===== config.mk =====
export PLATFORM = asap7
export DESIGN_NAME = seq_divider
export DESIGN_NICKNAME = d
export VERILOG_FILES = /design/src/rtl/div_pkg.sv /design/src/rtl/div_step.sv /design/src/rtl/seq_divider.sv
export SDC_FILE = /design/constraint.sdc
export NUM_CORES = 1
export LEC_CHECK = 0
export ABC_AREA = 1
export BUFFER_PORTS_ARGS = -buffer_cell BUFx2_ASAP7_75t_R
export CELL_PAD_IN_SITES_DETAIL_PLACEMENT = 1
export CELL_PAD_IN_SITES_GLOBAL_PLACEMENT = 2
export CORE_MARGIN = 1
export CORE_UTILIZATION = 41
export CORNER = BC
export DETAILED_ROUTE_END_ITERATION = 7
export GPL_TIMING_DRIVEN = 0
export PLACE_DENSITY_LB_ADDON = 0.12
export SYNTH_ARGS = -nofsm -noshare
export SYNTH_HDL_FRONTEND = slang
export SYNTH_SLANG_ARGS = --single-unit

===== constraint.sdc =====
# times in ps, capacitances in fF
create_clock -name clk -period 590 [get_ports clk]
set_input_delay 88.5 -clock clk [delete_from_list [all_inputs] [get_ports clk]]
set_output_delay 88.5 -clock clk [all_outputs]
set_load 2 [all_outputs]

===== src/rtl/div_pkg.sv =====
// rtl/div_pkg.sv - shared types and helpers for the sequential divider
package div_pkg;

    typedef enum logic [1:0] {
        IDLE = 2'd0,
        RUN  = 2'd1,
        DONE = 2'd2
    } state_t;

    // Minimum bit width able to count 0..value-1, never less than 1.
    function automatic int clog2(input int value);
        int r;
        int v;
        r = 0;
        v = value - 1;
        while (v > 0) begin
            r = r + 1;
            v = v >> 1;
        end
        return (r < 1) ? 1 : r;
    endfunction

endpackage


===== src/rtl/div_step.sv =====
// rtl/div_step.sv - one combinational restoring-division iteration
module div_step
    import div_pkg::*;
#(
    parameter int n = 8
) (
    input  logic [n:0]   i_a,
    input  logic [n-1:0] i_q,
    input  logic [n-1:0] i_d,
    output logic [n:0]   o_a,
    output logic [n-1:0] o_q
);

    logic [n:0] w_a_sh;
    logic [n:0] w_t;
    logic       w_unused;

    // A never carries a set sign bit into a step, so only its low n bits shift up.
    assign w_unused = i_a[n];
    assign w_a_sh   = {i_a[n-1:0], i_q[n-1]};
    assign w_t      = w_a_sh - {1'b0, i_d};
    assign o_a      = w_t[n] ? w_a_sh : w_t;
    assign o_q      = {i_q[n-2:0], ~w_t[n]};

endmodule


===== src/rtl/seq_divider.sv =====
// rtl/seq_divider.sv - sequential unsigned restoring divider, one quotient bit per clock
module seq_divider
    import div_pkg::*;
#(
    parameter int n = 8
) (
    input  logic         clk,
    input  logic         resetn,
    input  logic         start,
    input  logic [n-1:0] dividend,
    input  logic [n-1:0] divisor,
    output logic         busy,
    output logic         done,
    output logic [n-1:0] quotient,
    output logic [n-1:0] remainder,
    output logic         div_by_zero
);

    localparam int CW = clog2(n);

    state_t         r_state;
    state_t         w_next;
    logic [n:0]     r_a;
    logic [n-1:0]   r_q;
    logic [n-1:0]   r_d;
    logic [CW-1:0]  r_cnt;
    logic [n-1:0]   r_quot;
    logic [n-1:0]   r_rem;
    logic           r_dbz;
    logic [n:0]     w_a_nxt;
    logic [n-1:0]   w_q_nxt;
    logic           w_accept;
    logic           w_zero;
    logic           w_last;

    div_step #(.n(n)) u_step (
        .i_a (r_a),
        .i_q (r_q),
        .i_d (r_d),
        .o_a (w_a_nxt),
        .o_q (w_q_nxt)
    );

    assign w_accept = start && (r_state != RUN);
    assign w_zero   = (divisor == '0);
    assign w_last   = (r_state == RUN) && (r_cnt == '0);

    always_ff @(posedge clk) begin
        if (!resetn) begin
            r_state <= IDLE;
        end else begin
            r_state <= w_next;
        end
    end

    always_comb begin
        w_next = r_state;
        case (r_state)
            IDLE, DONE: begin
                if (start) begin
                    w_next = w_zero ? DONE : RUN;
                end else if (r_state == DONE) begin
                    w_next = IDLE;
                end
            end
            RUN: begin
                if (r_cnt == '0) begin
                    w_next = DONE;
                end
            end
            default: w_next = IDLE;
        endcase
    end

    always_comb begin
        busy        = (r_state == RUN);
        done        = (r_state == DONE);
        quotient    = r_quot;
        remainder   = r_rem;
        div_by_zero = r_dbz;
    end

    // Results are only written on the edge that enters DONE, so they stay stable between operations.
    always_ff @(posedge clk) begin
        if (!resetn) begin
            r_a    <= '0;
            r_q    <= '0;
            r_d    <= '0;
            r_cnt  <= '0;
            r_quot <= '0;
            r_rem  <= '0;
            r_dbz  <= 1'b0;
        end else if (w_accept) begin
            r_a   <= '0;
            r_q   <= dividend;
            r_d   <= divisor;
            r_cnt <= CW'(n - 1);
            if (w_zero) begin
                r_quot <= '1;
                r_rem  <= dividend;
                r_dbz  <= 1'b1;
            end
        end else if (r_state == RUN) begin
            r_a   <= w_a_nxt;
            r_q   <= w_q_nxt;
            r_cnt <= r_cnt - CW'(1);
            if (w_last) begin
                r_quot <= w_q_nxt;
                r_rem  <= w_a_nxt[n-1:0];
                r_dbz  <= 1'b0;
            end
        end
    end

endmodule


===== asap7_excerpts/config.mk =====
# Excerpt of asap7/config.mk
# A value set with ?= is a default, which the design's own settings replace.
export DONT_USE_CELLS          = *x1p*_ASAP7* *xp*_ASAP7*
export DONT_USE_CELLS          += SDF* ICG*
export IO_PLACER_H             ?= M4
export IO_PLACER_V             ?= M5
export PLACE_DENSITY ?= 0.60
export MIN_ROUTING_LAYER       ?= M2
export MIN_CLK_ROUTING_LAYER   ?= M4
export MAX_ROUTING_LAYER       ?= M7

===== asap7_excerpts/tech.lef =====
# Excerpt of asap7/lef/asap7_tech_1x_201209.lef
LAYER M1
  TYPE ROUTING ;
  DIRECTION VERTICAL ;
  PITCH 0.036 ;
  WIDTH 0.018 ;
END M1
LAYER M2
  TYPE ROUTING ;
  DIRECTION HORIZONTAL ;
  WIDTH 0.018 ;
  PITCH 0.045 0.036 ;
END M2
LAYER M3
  TYPE ROUTING ;
  DIRECTION VERTICAL ;
  PITCH 0.036 ;
  WIDTH 0.018 ;
END M3
LAYER M4
  TYPE ROUTING ;
  DIRECTION HORIZONTAL ;
  PITCH 0.048 ;
  WIDTH 0.024 ;
END M4
LAYER M5
  TYPE ROUTING ;
  DIRECTION VERTICAL ;
  PITCH 0.048 ;
  WIDTH 0.024 ;
END M5
LAYER M6
  TYPE ROUTING ;
  DIRECTION HORIZONTAL ;
  PITCH 0.064 ;
  WIDTH 0.032 ;
END M6
LAYER M7
  TYPE ROUTING ;
  DIRECTION VERTICAL ;
  PITCH 0.064 ;
  WIDTH 0.032 ;
  TYPE ROUTING ;
  DIRECTION VERTICAL ;
END M7
# Excerpt of asap7/lef/asap7sc7p5t_28_R_1x_220121a.lef
SITE asap7sc7p5t
  CLASS CORE ;
  SIZE 0.054 BY 0.270 ;
END asap7sc7p5t

===== asap7_excerpts/setRC.tcl =====
# Excerpt of asap7/setRC.tcl
# Resistance in kohm and capacitance in fF, per um of wire. Final timing uses extracted values instead.
set_layer_rc -layer M2 -resistance 4.62311E-02 -capacitance 1.84542E-01
set_layer_rc -layer M3 -resistance 3.63251E-02 -capacitance 1.53955E-01
set_layer_rc -layer M4 -resistance 2.03083E-02 -capacitance 1.89434E-01
set_layer_rc -layer M5 -resistance 1.93005E-02 -capacitance 1.71593E-01
set_layer_rc -layer M6 -resistance 1.18619E-02 -capacitance 1.76146E-01
set_layer_rc -layer M7 -resistance 1.25311E-02 -capacitance 1.47030E-01
set_wire_rc -signal -resistance 3.23151E-02 -capacitance 1.73323E-01
set_wire_rc -clock -resistance 5.13971E-02 -capacitance 1.44549E-01

===== asap7_excerpts/cells.lib =====
/* Parts of the Liberty data used for synthesis and timing (excerpt, values as in the source).
   Cells: for some kinds of gate, the type with the most total area after synthesis of run 1. It
   also covers part of the worst setup path after synthesis of run 1. Some of that path's arcs have
   their delay table, in full. The other tables are samples, cut to their first index points. All
   files have the units and conditions of the first. Everything else is left out. */
/* asap7/lib/NLDM/asap7sc7p5t_AO_RVT_FF_nldm_211120.lib.gz */
library (asap7sc7p5t_AO_RVT_FF_nldm_211120) {
  delay_model : table_lookup;
  capacitive_load_unit (1,ff);
  leakage_power_unit : "1pW";
  time_unit : "1ps";
  voltage_unit : "1V";
  input_threshold_pct_fall : 50;
  input_threshold_pct_rise : 50;
  nom_temperature : 0;
  nom_voltage : 0.77;
  output_threshold_pct_fall : 50;
  output_threshold_pct_rise : 50;
  slew_lower_threshold_pct_fall : 10;
  slew_lower_threshold_pct_rise : 10;
  slew_upper_threshold_pct_fall : 90;
  slew_upper_threshold_pct_rise : 90;
  operating_conditions (PVT_0P77V_0C) {
    process : 1;
    temperature : 0;
    voltage : 0.77;
  }
  cell (AOI21x1_ASAP7_75t_R) {
    area : 0.11664;
    leakage_power () {
      value : 80.7926;
    }
    pin (Y) {
      direction : output;
      function : "(!A1 * !B) + (!A2 * !B)";
      max_capacitance : 23.04;
    }
    pin (A1) {
      direction : input;
      capacitance : 1.23979;
    }
    pin (A2) {
      direction : input;
      capacitance : 1.08977;
    }
    pin (B) {
      direction : input;
      capacitance : 1.24162;
    }
  }
}
/* asap7/lib/NLDM/asap7sc7p5t_OA_RVT_FF_nldm_211120.lib.gz */
library (asap7sc7p5t_OA_RVT_FF_nldm_211120) {
  cell (OA21x2_ASAP7_75t_R) {
    area : 0.10206;
    leakage_power () {
      value : 118.393;
    }
    pin (Y) {
      direction : output;
      function : "(A1 * B) + (A2 * B)";
      max_capacitance : 92.16;
    }
    pin (A1) {
      direction : input;
      capacitance : 0.618357;
    }
    pin (A2) {
      direction : input;
      capacitance : 0.64849;
    }
    pin (B) {
      direction : input;
      capacitance : 0.636321;
    }
  }
}
/* asap7/lib/NLDM/asap7sc7p5t_SIMPLE_RVT_FF_nldm_211120.lib.gz */
library (asap7sc7p5t_SIMPLE_RVT_FF_nldm_250407) {
  lu_table_template (delay_template_7x7) {
    variable_1 : input_net_transition;
    variable_2 : total_output_net_capacitance;
  }
  cell (NOR2x1_ASAP7_75t_R) {
    area : 0.08748;
    pin (Y) {
      direction : output;
      function : "(!A * !B)";
      max_capacitance : 46.08;
      timing () {
        related_pin : "B";
        timing_sense : negative_unate;
        timing_type : combinational;
        cell_fall (delay_template_7x7) {
          index_1 ("5, 10, 20, 40, 80, 160, 320");
          index_2 ("0.72, 1.44, 2.88, 5.76, 11.52, 23.04, 46.08");
          values ( \
            "5.76459, 7.58798, 11.061, 17.8188, 31.1867, 57.8425, 111.108", \
            "7.09374, 9.07232, 12.5792, 19.3799, 32.7821, 59.4597, 112.744", \
            "8.81029, 11.4265, 15.6103, 22.5113, 35.9617, 62.696, 115.993", \
            "11.1162, 14.5169, 20.0074, 28.5541, 42.3803, 69.1332, 122.453", \
            "14.1667, 18.6409, 25.8586, 37.1815, 54.4579, 82.1005, 135.469", \
            "18.2503, 24.149, 33.5791, 48.4299, 71.3225, 106.142, 161.47", \
            "23.5388, 31.4111, 43.8414, 63.4648, 93.5587, 139.744, 209.659" \
          );
        }
      }
    }
    pin (A) {
      direction : input;
      capacitance : 1.08944;
    }
    pin (B) {
      direction : input;
      capacitance : 1.10419;
    }
  }
}
/* asap7/lib/NLDM/asap7sc7p5t_SEQ_RVT_FF_nldm_220123.lib */
library (asap7sc7p5t_SEQ_RVT_FF_nldm_220123) {
  lu_table_template (delay_template_7x7) {
    variable_1 : input_net_transition;
    variable_2 : total_output_net_capacitance;
  }
  power_lut_template (passive_power_template_7x1) {
    variable_1 : input_transition_time;
  }
  cell (DFFHQNx1_ASAP7_75t_R) {
    area : 0.2916;
    leakage_power () {
      value : 150.698;
    }
    pin (QN) {
      direction : output;
      function : "IQN";
      max_capacitance : 46.08;
      timing () {
        related_pin : "CLK";
        timing_sense : non_unate;
        timing_type : rising_edge;
        cell_rise (delay_template_7x7) {
          index_1 ("5, 10, 20, 40, 80, 160, 320");
          index_2 ("0.72, 1.44, 2.88, 5.76, 11.52, 23.04, 46.08");
          values ( \
            "33.7549, 37.0862, 42.5329, 51.6495, 67.6078, 98.0141, 158.312", \
            "35.3278, 38.6193, 44.0722, 53.2093, 69.1807, 99.5755, 159.863", \
            "37.8917, 41.225, 46.6707, 55.7888, 71.7458, 102.15, 162.447", \
            "41.5975, 44.9369, 50.3807, 59.4977, 75.4545, 105.863, 166.15", \
            "46.4214, 49.7606, 55.2055, 64.3239, 80.2705, 110.691, 170.977", \
            "52.6827, 56.0193, 61.4665, 70.5944, 86.5556, 116.977, 177.287", \
            "60.1412, 63.481, 68.9239, 78.0464, 94.0076, 124.42, 184.711" \
          );
        }
      }
    }
    pin (CLK) {
      direction : input;
      capacitance : 0.52201;
      internal_power () {
        when : "(!D * !QN)";
        fall_power (passive_power_template_7x1) {
          index_1 ("5, 10");
          values ( \
            "0.729938, 0.724046" \
          );
        }
      }
    }
    pin (D) {
      direction : input;
      capacitance : 0.62135;
    }
    ff (IQN,IQNN) {
      clocked_on : "CLK";
      next_state : "!D";
    }
  }
}

# Use of the excerpt's cells after synthesis of run 1
synth_cell_usage:
  columns: ["cell_type", "count", "area_um2"]
  rows:
  - ["DFFHQNx1", 46, 13.414]
  - ["AOI21x1", 27, 3.149]
  - ["OA21x2", 29, 2.960]
  - ["NOR2x1", 31, 2.712]
  - ["other types (27)", 190, 17.817]
  - ["all cells", 323, 40.051]

# Slew, load and delay along the worst setup path after synthesis of run 1
# Ideal clock, no wire load.
synth_launch:
  path_type: "register to register"
  launch_clk_at_ps: 0.0
synth_arcs:
  columns: ["cell_type", "pins", "edges", "input_transition_ps", "fanout", "load_fF", "cell_delay_ps", "out_arrival_ps"]
  rows:
  - ["DFFHQNx1", "CLK to QN", "rise to rise", 0.0, 2, 1.70, 36.5, 36.5]
  - ["INVx1", "A to Y", "rise to fall", 18.9, 2, 1.73, 10.7, 47.3]
  - ["NAND2x1", "B to Y", "fall to rise", 13.1, 2, 1.76, 11.7, 59.0]
  - ["INVx1", "A to Y", "rise to fall", 19.3, 1, 1.65, 10.6, 69.6]
  - ["FAx1", "CI to CON", "fall to rise", 12.8, 3, 2.84, 27.1, 96.7]
  - ["INVx1", "A to Y", "rise to fall", 50.3, 1, 1.09, 12.0, 108.7]
  - ["NOR2x1", "A to Y", "fall to rise", 15.5, 1, 1.08, 10.0, 118.8]
  - ["OAI21x1", "A2 to Y", "rise to fall", 11.0, 1, 1.08, 8.0, 126.7]
  - ["OAI21x1", "A2 to Y", "fall to rise", 12.5, 2, 2.02, 12.8, 139.5]
  - ["XOR2x2", "A to Y", "rise to rise", 18.2, 7, 6.11, 34.7, 174.2]
  - ["BUFx12f", "A to Y", "rise to rise", 22.7, 10, 18.69, 20.1, 194.3]
  - ["AND2x4", "A to Y", "rise to rise", 14.9, 2, 2.18, 15.4, 209.7]
  - ["NOR2x1", "B to Y", "rise to fall", 7.4, 1, 1.09, 7.4, 217.1]
  - ["AOI21x1", "A2 to Y", "fall to rise", 11.0, 1, 0.62, 8.7, 225.8]
synth_path_end:
  arrival_time_ps: 225.8
  t_required_ps: 575.3
  setup_slack_ps: 349.6

==> qor.txt, run 1 <==
Synthesized area -> 40.05 um^2
Antenna diodes -> 0
CTS buffer count -> 5
CTS H-tree lvls -> 2
Postcts setup bufs -> 0
CP endpoint kind -> output pin
First-pass GRT wire length -> 1362 um
Synth Register Bits -> 46
Initial DRT Pass Iterations -> 2
Worst-Skew Late Latency -> 43 ps
Fin cells -> 440
Status -> finished clean
Routed wire per std cell -> 1.961 um
Peak Freq -> 3611 MHz
Hold_buf cts -> 0
Post-synthesis xor/xnor area fraction -> 6.480%
Vias -> 2742
RSZ-0062 raised after global routing -> false
Total Wirelength -> 863 um
Port bufs -> 37
Yosys warning count -> 1
All-layer global routing usage -> 7.865%
Number of global-route vias before repair -> 2748
Largest net degree at the start of global routing -> 15
Worst-case reg-to-reg path depth -> 13
Critical path type -> reg2out
ANT nets after route -> 0
P per Cell Area -> 7672 mW/mm^2
Post-synthesis simple-gate area fraction -> 20.31%
Compound-Gate Fraction of Synth Area -> 29.60%
MaxCap Viol Count -> 0
Cts repair resizes -> 0
GPL Wtd Cong -> 0.5364
Fillers -> 681
Ys flop type -> DFFHQNx1
Total die area -> 141.2 um^2
Top cells by area, synth -> DFFHQNx1 33%, AOI21x1 7.9%, OA21x2 7.4%
Die H -> 11.88 um
Worst EP arrival -> 188 ps
CTS Sinks -> 46
Fin area -> 45.62 um^2
Top-count cell post-synth -> INVx1
Setup TNS -> 0 ps
CTS tree -> built
Post-synthesis cell type count -> 31
Synth Instances -> 323
Async set-reset flop share out of synthesis -> 0%
Hold Violations, Final -> 0
Vias/cell -> 6.232
Layout Area Growth over Synthesis -> 13.91%
Leak -> 27.99 nW
Fin nets -> 387
Row Count -> 36
Root Buffer -> BUFx2
Skew final -> 4.946 ps
CP Max Fanout -> 10
Core Area -> 95.53 um^2
VDD IR max -> 1868 uV
Commonest cells post-synth -> 51 x INVx1, 46 x DFFHQNx1, 31 x NOR2x1
Grt ovf -> 0
Inst Count DP -> 432
Cell Area, Placed -> 44.85 um^2
Yosys top cell area share -> 33.49%
Worst slew pin tran -> 56.79 ps
Drt drc -> 0
Iteration-0 DRC Markers -> 35
Slew headroom -> 82.25%
Main combinational cell family by area after synthesis -> compound AO/OA/AOI/OAI gates
Final critical-path share of the clock period -> 46.94%
Syn nets -> 343
Setup violators final -> 0
Hold Crit Depth -> 1
DP HPWL -> 674.6 um
Area leader, netlist -> DFFHQNx1
Worst hold-check path type -> reg2reg
Avg Synthesized Cell Area -> 0.1240 um^2
Adder-cell share of the synthesized area -> 0.8373%
Fin. max-slew vios -> 0
Clock transition at path regs -> 34 ps
Crit path launch type -> flop
Die Width -> 11.88 um
Post-synthesis sequential area ratio -> 33.49%
Critical path data required time -> 501 ps
Share of cells above drive strength 1 -> 36.41%
Minimum clock period -> 277.0 ps
Initial Utilization -> 41.93%
I/O pin count -> 38
Max clock buf depth -> 2
-- flip-flops by register name (all words and copies together), names as in the netlist --
name and count:
div_by_zero 1, quotient 8, r_a 8, r_cnt 3, r_d 8, r_q 8
r_state 2, remainder 8
-- worst paths after layout --
check,startpoint,end,slack (ps)
max,r_state[1],busy,313
min,quotient[1],quotient[1],43
max reg2reg,r_d[0],remainder[0],325
min reg2reg,quotient[1],quotient[1],43
-- layout make-up --
class | instances | area (um^2) | area share (%)
plain buffers | 13 | 1.312 | 2.876
clock buffers | 7 | 0.6707 | 1.470
clock inverters | 1 | 0.1021 | 0.2237
inverters | 54 | 2.406 | 5.273
multi-input cells | 210 | 22.92 | 50.24
flip-flops and latches | 46 | 13.41 | 29.40
well taps | 72 | 2.100 | 4.602
repair buffers | 37 | 2.697 | 5.912
-- kinds of logic after synthesis --
kind of cell | Yosys count
xor+xnor | 16
buf+inv | 67
flops | 46
fa+ha+maj | 2
simple gates | 86
compound gates | 106
-- stage by stage --
stage / power (mW) / setup slack (ps) / util, % / hold slack, ps
finish: 0.3500 / 313.0 / 47.76 / 43.15
global route: 0.3612 / 303.7 / 47.76 / 44.85
CTS: 0.3520 / 310.5 / 47.76 / 43.12
detailed placement: 0.2862 / 328.4 / 46.95 / 40.43
global placement: 0.2857 / 327.9 / 46.95 / 40.92
floorplan: 0.2659 / 349.6 / - / 38.90
-- where the power goes --
part	total (mW)	internal (mW)	switching, mW	leakage (nW)
sequential	0.141	0.132	0.00901	7.48
clock	0.0694	0.0269	0.0425	0.571
combinational	0.139	0.0616	0.0776	19.9
total	0.350	0.221	0.129	28.0
-- cell usage in the layout (no fill, tap or decap), drive strengths merged --
cell type	count
OAI21	15
AO32	6
NOR2	40
NAND2	26
OAI22	2
OR4	2
XOR2	10
AOI22	1
INV	55
AOI211	1
FA	1
AND2	15
DFFHQN	46
MAJ	1
OA211	5
AOI221	3
AO21	17
OA21	29
AOI21	27
XNOR2	6
BUF	57
OR3	1
AND3	2
-- layer usage --
layer,track usage [%],up-vias,wire length [um]
M1,-,1125,-
M3,15.74,83,411
M2,18.80,1514,390
M5,1.587,0,16
M6,0,0,0
M4,2.140,20,44
M7,0,-,0
-- worst max-delay path, stage by stage (launching register included) --
cell and delay (ps):
DFFHQNx1 52, INVx1 17, NOR2x2 16, BUFx2 34
BUFx2 25
Note: power is estimated with default switching activity, not from simulation.
==> inputs of run 2 (changes only) <==
--- a/config.mk
+++ b/config.mk
@@ -10,7 +10,7 @@
 export CELL_PAD_IN_SITES_DETAIL_PLACEMENT = 1
 export CELL_PAD_IN_SITES_GLOBAL_PLACEMENT = 2
 export CORE_MARGIN = 1
-export CORE_UTILIZATION = 41
+export CORE_UTILIZATION = 38
 export CORNER = BC
 export DETAILED_ROUTE_END_ITERATION = 7
 export GPL_TIMING_DRIVEN = 0
==> constraint.sdc (replaced) <==
# times in ps, capacitances in fF
create_clock -name clk -period 270 [get_ports clk]
set_input_delay 40.5 -clock clk [delete_from_list [all_inputs] [get_ports clk]]
set_output_delay 40.5 -clock clk [all_outputs]
set_load 2 [all_outputs]
==> qor.txt, run 2 (same netlist as run 1, synthesis figures left out) <==
Status -> finished clean
Final core utilization -> 45.70%
Minimum clock period -> 260.6 ps
Most common cell after layout, fill and taps aside -> INVx1
CTS tree -> built
Grt ovf -> 0
Total Wirelength -> 868 um
Worst slew pin tran -> 52.99 ps
Initial DRT Pass Iterations -> 3
Setup Slack @ Placement -> 7.777 ps
Power, Total -> 824.6 uW
Critical path type -> reg2reg
GPL Wtd Cong -> 0.5268
Area taken by multi-input logic gates -> 22.92 um^2
Worst hold-check path type -> in2reg
Leak -> 29.05 nW
Most frequent cells in the layout -> 51 x INVx1, 50 x BUFx2, 45 x DFFHQNx1
Drt drc -> 0
I/O pin count -> 38
Peak Freq -> 3838 MHz
Port bufs -> 37
Critical path data required time -> 302 ps
CTS Sinks -> 46
Slowest cell delay on critical path -> 54 ps
ANT nets after route -> 0
CP Cell Sequence -> NAND2x1, INVx1, FAx1, INVx1, NOR2x1, OAI21x1, OAI21x1, XOR2x2, BUFx4, NOR2x2, NOR2x1, AOI21x1
Routed wire per std cell -> 1.938 um
CP Max Fanout -> 8
Setup TNS -> 0 ps
Die Width -> 12.27 um
Skew final -> 5.980 ps
Layout Area Growth over Synthesis -> 16.35%
Max clock buf depth -> 2
CTS H-tree lvls -> 2
Fillers -> 717
First-pass GRT wire length -> 1344 um
Core Area -> 102.0 um^2
Share of cells above drive strength 1 -> 37.70%
Die H -> 12.27 um
Crit path max-delay family -> buffers and inverters
Setup violators final -> 0
MaxCap Viol Count -> 0
DP HPWL -> 683.6 um
CTS buffer count -> 5
Fin. max-slew vios -> 0
P per Cell Area -> 17700 mW/mm^2
Root Buffer -> BUFx2
Vias/cell -> 6.254
Hold Violations, Final -> 0
Number of global-route vias before repair -> 2705
Seq. cell area -> 13.43 um^2
Slew headroom -> 83.44%
Final setup margin -> 9.433 ps
Total die area -> 150.5 um^2
Largest net degree at the start of global routing -> 16
CP endpoint kind -> flop
Worst-Skew Late Latency -> 45 ps
Crit path launch type -> flop
Row Count -> 37
Worst EP arrival -> 293 ps
Vias -> 2802
Clock transition at path regs -> 38 ps
Fin nets -> 393
All-layer global routing usage -> 7.113%
VDD IR max -> 4545 uV
Initial Utilization -> 39.28%
Slowest cell on crit path -> DFFHQNx2
Iteration-0 DRC Markers -> 40
Final critical-path share of the clock period -> 96.51%
Critical path buffer and inverter count -> 3
Antenna diodes -> 0
## run 2: metal layers
metal | GRT usage (%) | vias up | wire, um
M1 | - | 1136 | -
M2 | 18.09 | 1552 | 411
M3 | 13.12 | 90 | 394
M4 | 1.888 | 24 | 40
M5 | 1.704 | 0 | 21
M6 | 0 | 0 | 0
M7 | 0 | - | 0
## run 2: timing repair
action / CTS / global route
hold buffers: 0 / 0
setup endpoints to repair: 1 / 5
setup buffers: 1 / 4
cloned: 0 / 1
gates resized for setup: 0 / 1
pin swaps: 1 / 2
## run 2: area by class of cell
cell class	count	area share (%)
Inverter	54	5.163
Multi-Input combinational cell	210	49.19
Clock buffer	7	2.222
Sequential cell	46	28.82
Clock inverter	1	0.2190
Timing Repair Buffer	43	6.946
Tap cell	74	4.631
Buffer	13	2.816
## run 2: through the flow
step                      hold WS [ps]  cells  area (um^2)
after global routing             7.397    448        46.60
final                            10.08    448        46.60
after CTS                        9.098    443        46.13
after detailed placement         40.60    434        44.91
after global placement           40.84    434        44.91
after floorplan                  38.90    323        40.05
## run 2: worst paths after layout
kind                from          end  slack [ps]  cells after the start
max               r_q[7]       r_a[2]           9                     12
min           divisor[6]       r_d[6]          10                      2
max reg2reg       r_q[7]       r_a[2]           9                     12
min reg2reg  quotient[1]  quotient[1]          43                      1
## run 2: power breakdown
part           internal (mW)  switching, mW
Combinational          0.142          0.174
Sequential             0.290         0.0189
Clock                  0.104         0.0971
## run 2: worst reg2reg max path, stage by stage (launching register included)
cell	delay, ps
DFFHQNx2	54
NAND2x1	15
INVx1	11
FAx1	23
INVx1	12
NOR2x1	10
OAI21x1	10
OAI21x1	15
XOR2x2	32
BUFx4	35
NOR2x2	12
NOR2x1	11
AOI21x1	9
==> inputs of run 3 (changes only) <==
--- a/config.mk
+++ b/config.mk
@@ -5,7 +5,7 @@
 export SDC_FILE = /design/constraint.sdc
 export NUM_CORES = 1
 export LEC_CHECK = 0
-export ABC_AREA = 1
+export ABC_AREA = 0
 export BUFFER_PORTS_ARGS = -buffer_cell BUFx2_ASAP7_75t_R
 export CELL_PAD_IN_SITES_DETAIL_PLACEMENT = 1
 export CELL_PAD_IN_SITES_GLOBAL_PLACEMENT = 2
==> qor.txt, run 3 <==
Total die area -> 150.3 um^2
Worst hold-check path type -> in2reg
Synth Register Bits -> 46
Layout Area Growth over Synthesis -> 18.56%
Inst Count DP -> 428
Peak Freq -> 3800 MHz
P per Cell Area -> 16100 mW/mm^2
Fin cells -> 450
Vias/cell -> 7.176
Slowest cell delay on critical path -> 54 ps
I/O pin count -> 38
Leak -> 29.83 nW
Most frequent cells in the layout -> 61 x BUFx2, 46 x INVx1, 45 x DFFHQNx1
Hold Crit Depth -> 2
Synthesized area -> 39.99 um^2
Final core utilization -> 46.50%
GPL Wtd Cong -> 0.5461
Number of global-route vias before repair -> 3008
Area taken by multi-input logic gates -> 23.12 um^2
Worst R2R Setup Slack -> 7 ps
Routed wire per std cell -> 2.222 um
Syn nets -> 337
Initial Utilization -> 39.22%
First-pass GRT wire length -> 1524 um
Largest net degree at the start of global routing -> 14
Initial DRT Pass Iterations -> 4
Iteration-0 DRC Markers -> 68
Max clock buf depth -> 2
MaxCap Viol Count -> 0
CTS H-tree lvls -> 2
Row Count -> 37
Share of cells above drive strength 1 -> 42.02%
Total Wirelength -> 1000 um
Hold Violations, Final -> 0
Setup violators final -> 0
Worst slew pin tran -> 52.51 ps
CTS Sinks -> 46
Worst Setup EP -> r_a[1]
Top-count cell post-synth -> INVx1
Critical path buffer and inverter count -> 2
Area leader, netlist -> DFFHQNx1
DP HPWL -> 762.8 um
VDD IR max -> 4260 uV
All-layer global routing usage -> 8.020%
Drt drc -> 0
Worst setup startpoint -> r_q[7]
Core Area -> 102.0 um^2
Slowest cell on crit path -> DFFHQNx2
Worst-case reg-to-reg path depth -> 10
Antenna diodes -> 0
Fillers -> 683
Die H -> 12.26 um
Worst-Skew Late Latency -> 42 ps
WP depth -> 10
Power, Total -> 763.4 uW
Root Buffer -> BUFx2
Yosys warning count -> 1
Synth Instances -> 317
CP Cell Sequence -> AND2x4, FAx1, MAJx2, OA21x2, OA31x2, XNOR2x1, BUFx6f, BUFx3, OR3x1, AND3x1
Grt ovf -> 0
Post-synthesis cell type count -> 38
Critical path type -> reg2reg
Cell Area, Placed -> 44.85 um^2
Port bufs -> 37
Crit path max-delay family -> flip-flops
Most common cell after layout, fill and taps aside -> BUFx2
Clock transition at path regs -> 32 ps
Seq. cell area -> 13.43 um^2
Skew final -> 4.328 ps
GRT busiest layer -> M3
CTS tree -> built
ANT nets after route -> 0
CP Max Fanout -> 8
Status -> finished clean
M3 usage -> 18.12%
Worst r2r src -> r_q[7]
Async set-reset flop share out of synthesis -> 0%
Ys flop type -> DFFHQNx1
CTS buffer count -> 5
Commonest cells post-synth -> 47 x INVx1, 46 x DFFHQNx1, 28 x OA211x2
Crit path launch type -> flop
Critical path data required time -> 303 ps
Fin area -> 47.41 um^2
Die Width -> 12.26 um
Fin. max-slew vios -> 0
Top cells by area, synth -> DFFHQNx1 34%, OA211x2 8.2%, NAND2x1 5.5%
M2 usage -> 16.97%
Avg Synthesized Cell Area -> 0.1262 um^2
Yosys top cell area share -> 33.54%
Vias -> 3229
Post-synthesis sequential area ratio -> 33.54%
M4 Resource Use GR -> 1.871%
Hold WS -> 16.85 ps
Fin nets -> 395
Slew headroom -> 83.59%
Final critical-path share of the clock period -> 97.47%
Minimum clock period -> 263.2 ps
Worst EP arrival -> 297 ps
CP endpoint kind -> flop
Capture point of the worst reg-to-reg path -> r_a[1]
==> run 3: changes by cell type after synthesis, sizes merged, moves of 6 or more <==
cell,previous run,this run
AOI211,1,7
INV,54,47
OA21,29,9
OAI21,15,1
AO21,17,7
OA211,5,28
AND3,2,14
XOR2,10,4
AOI21,27,2
BUF,13,22
AO221,0,13
OR3,1,17
AND4,0,16
NOR2,40,3
==> run 3: routing by layer <==
layer | up-vias | routed length [um]
M1 | 1256 | -
M2 | 1792 | 394
M3 | 156 | 523
M4 | 25 | 62
M5 | 0 | 20
M6 | 0 | 0
M7 | - | 0
==> run 3: how the worst min path moves through the flow <==
stage | slack [ps] | start | endpoint
6_report | 17 | divisor[5] | r_d[5]
5_1_grt | 14 | divisor[3] | r_d[3]
2_1_floorplan | 40 | r_q[0] | r_q[1]
4_1_cts | 16 | divisor[0] | r_d[0]
3_5_place_dp | 43 | r_q[2] | r_q[3]
3_3_place_gp | 42 | r_q[1] | r_q[2]
==> run 3: kinds of logic (layout without fill, tap and decap cells) <==
group                      after synthesis  count (layout)  share of synthesized area, %
and+or+nand+nor                        103             103                         24.35
AOI/OAI and AO/OA                       81              81                         25.34
buffers and inverters                   69             128                         9.661
DFF                                     46              46                         33.54
xor gates and xnor gates                12              12                         4.958
adders and majority gates                6               6                         2.151
==> run 3: final cells by class <==
class | instances | share of cell area, %
tap | 74 | 4.551
clock buffer | 8 | 1.661
sequential | 46 | 28.32
multi-input combinational | 202 | 48.77
buffer | 22 | 3.813
timing repair buffer | 51 | 8.518
inverter | 47 | 4.367
==> run 3: stage by stage <==
step	setup TNS [ps]	setup WS, ps
after floorplan	0	1.576
after global placement	-110.9	-20.01
after detailed placement	-117.4	-20.72
after CTS	0	1.821
after global routing	-0.9170	-0.9121
final	0	6.833
==> run 3: timing repair <==
item / in CTS / in global routing
hold buffers: 0 / 0
gates resized for setup: 1 / 6
setup endpoints to repair: 12 / 4
setup buffers: 4 / 10
pin swaps: 1 / 8
==> run 3: where the power goes <==
group	total, mW	leakage (nW)	switching (mW)	internal (mW)
registers	0.310	7.52	0.0219	0.288
clock network	0.150	0.576	0.0863	0.0640
logic	0.303	21.7	0.147	0.157
total	0.763	29.8	0.255	0.508
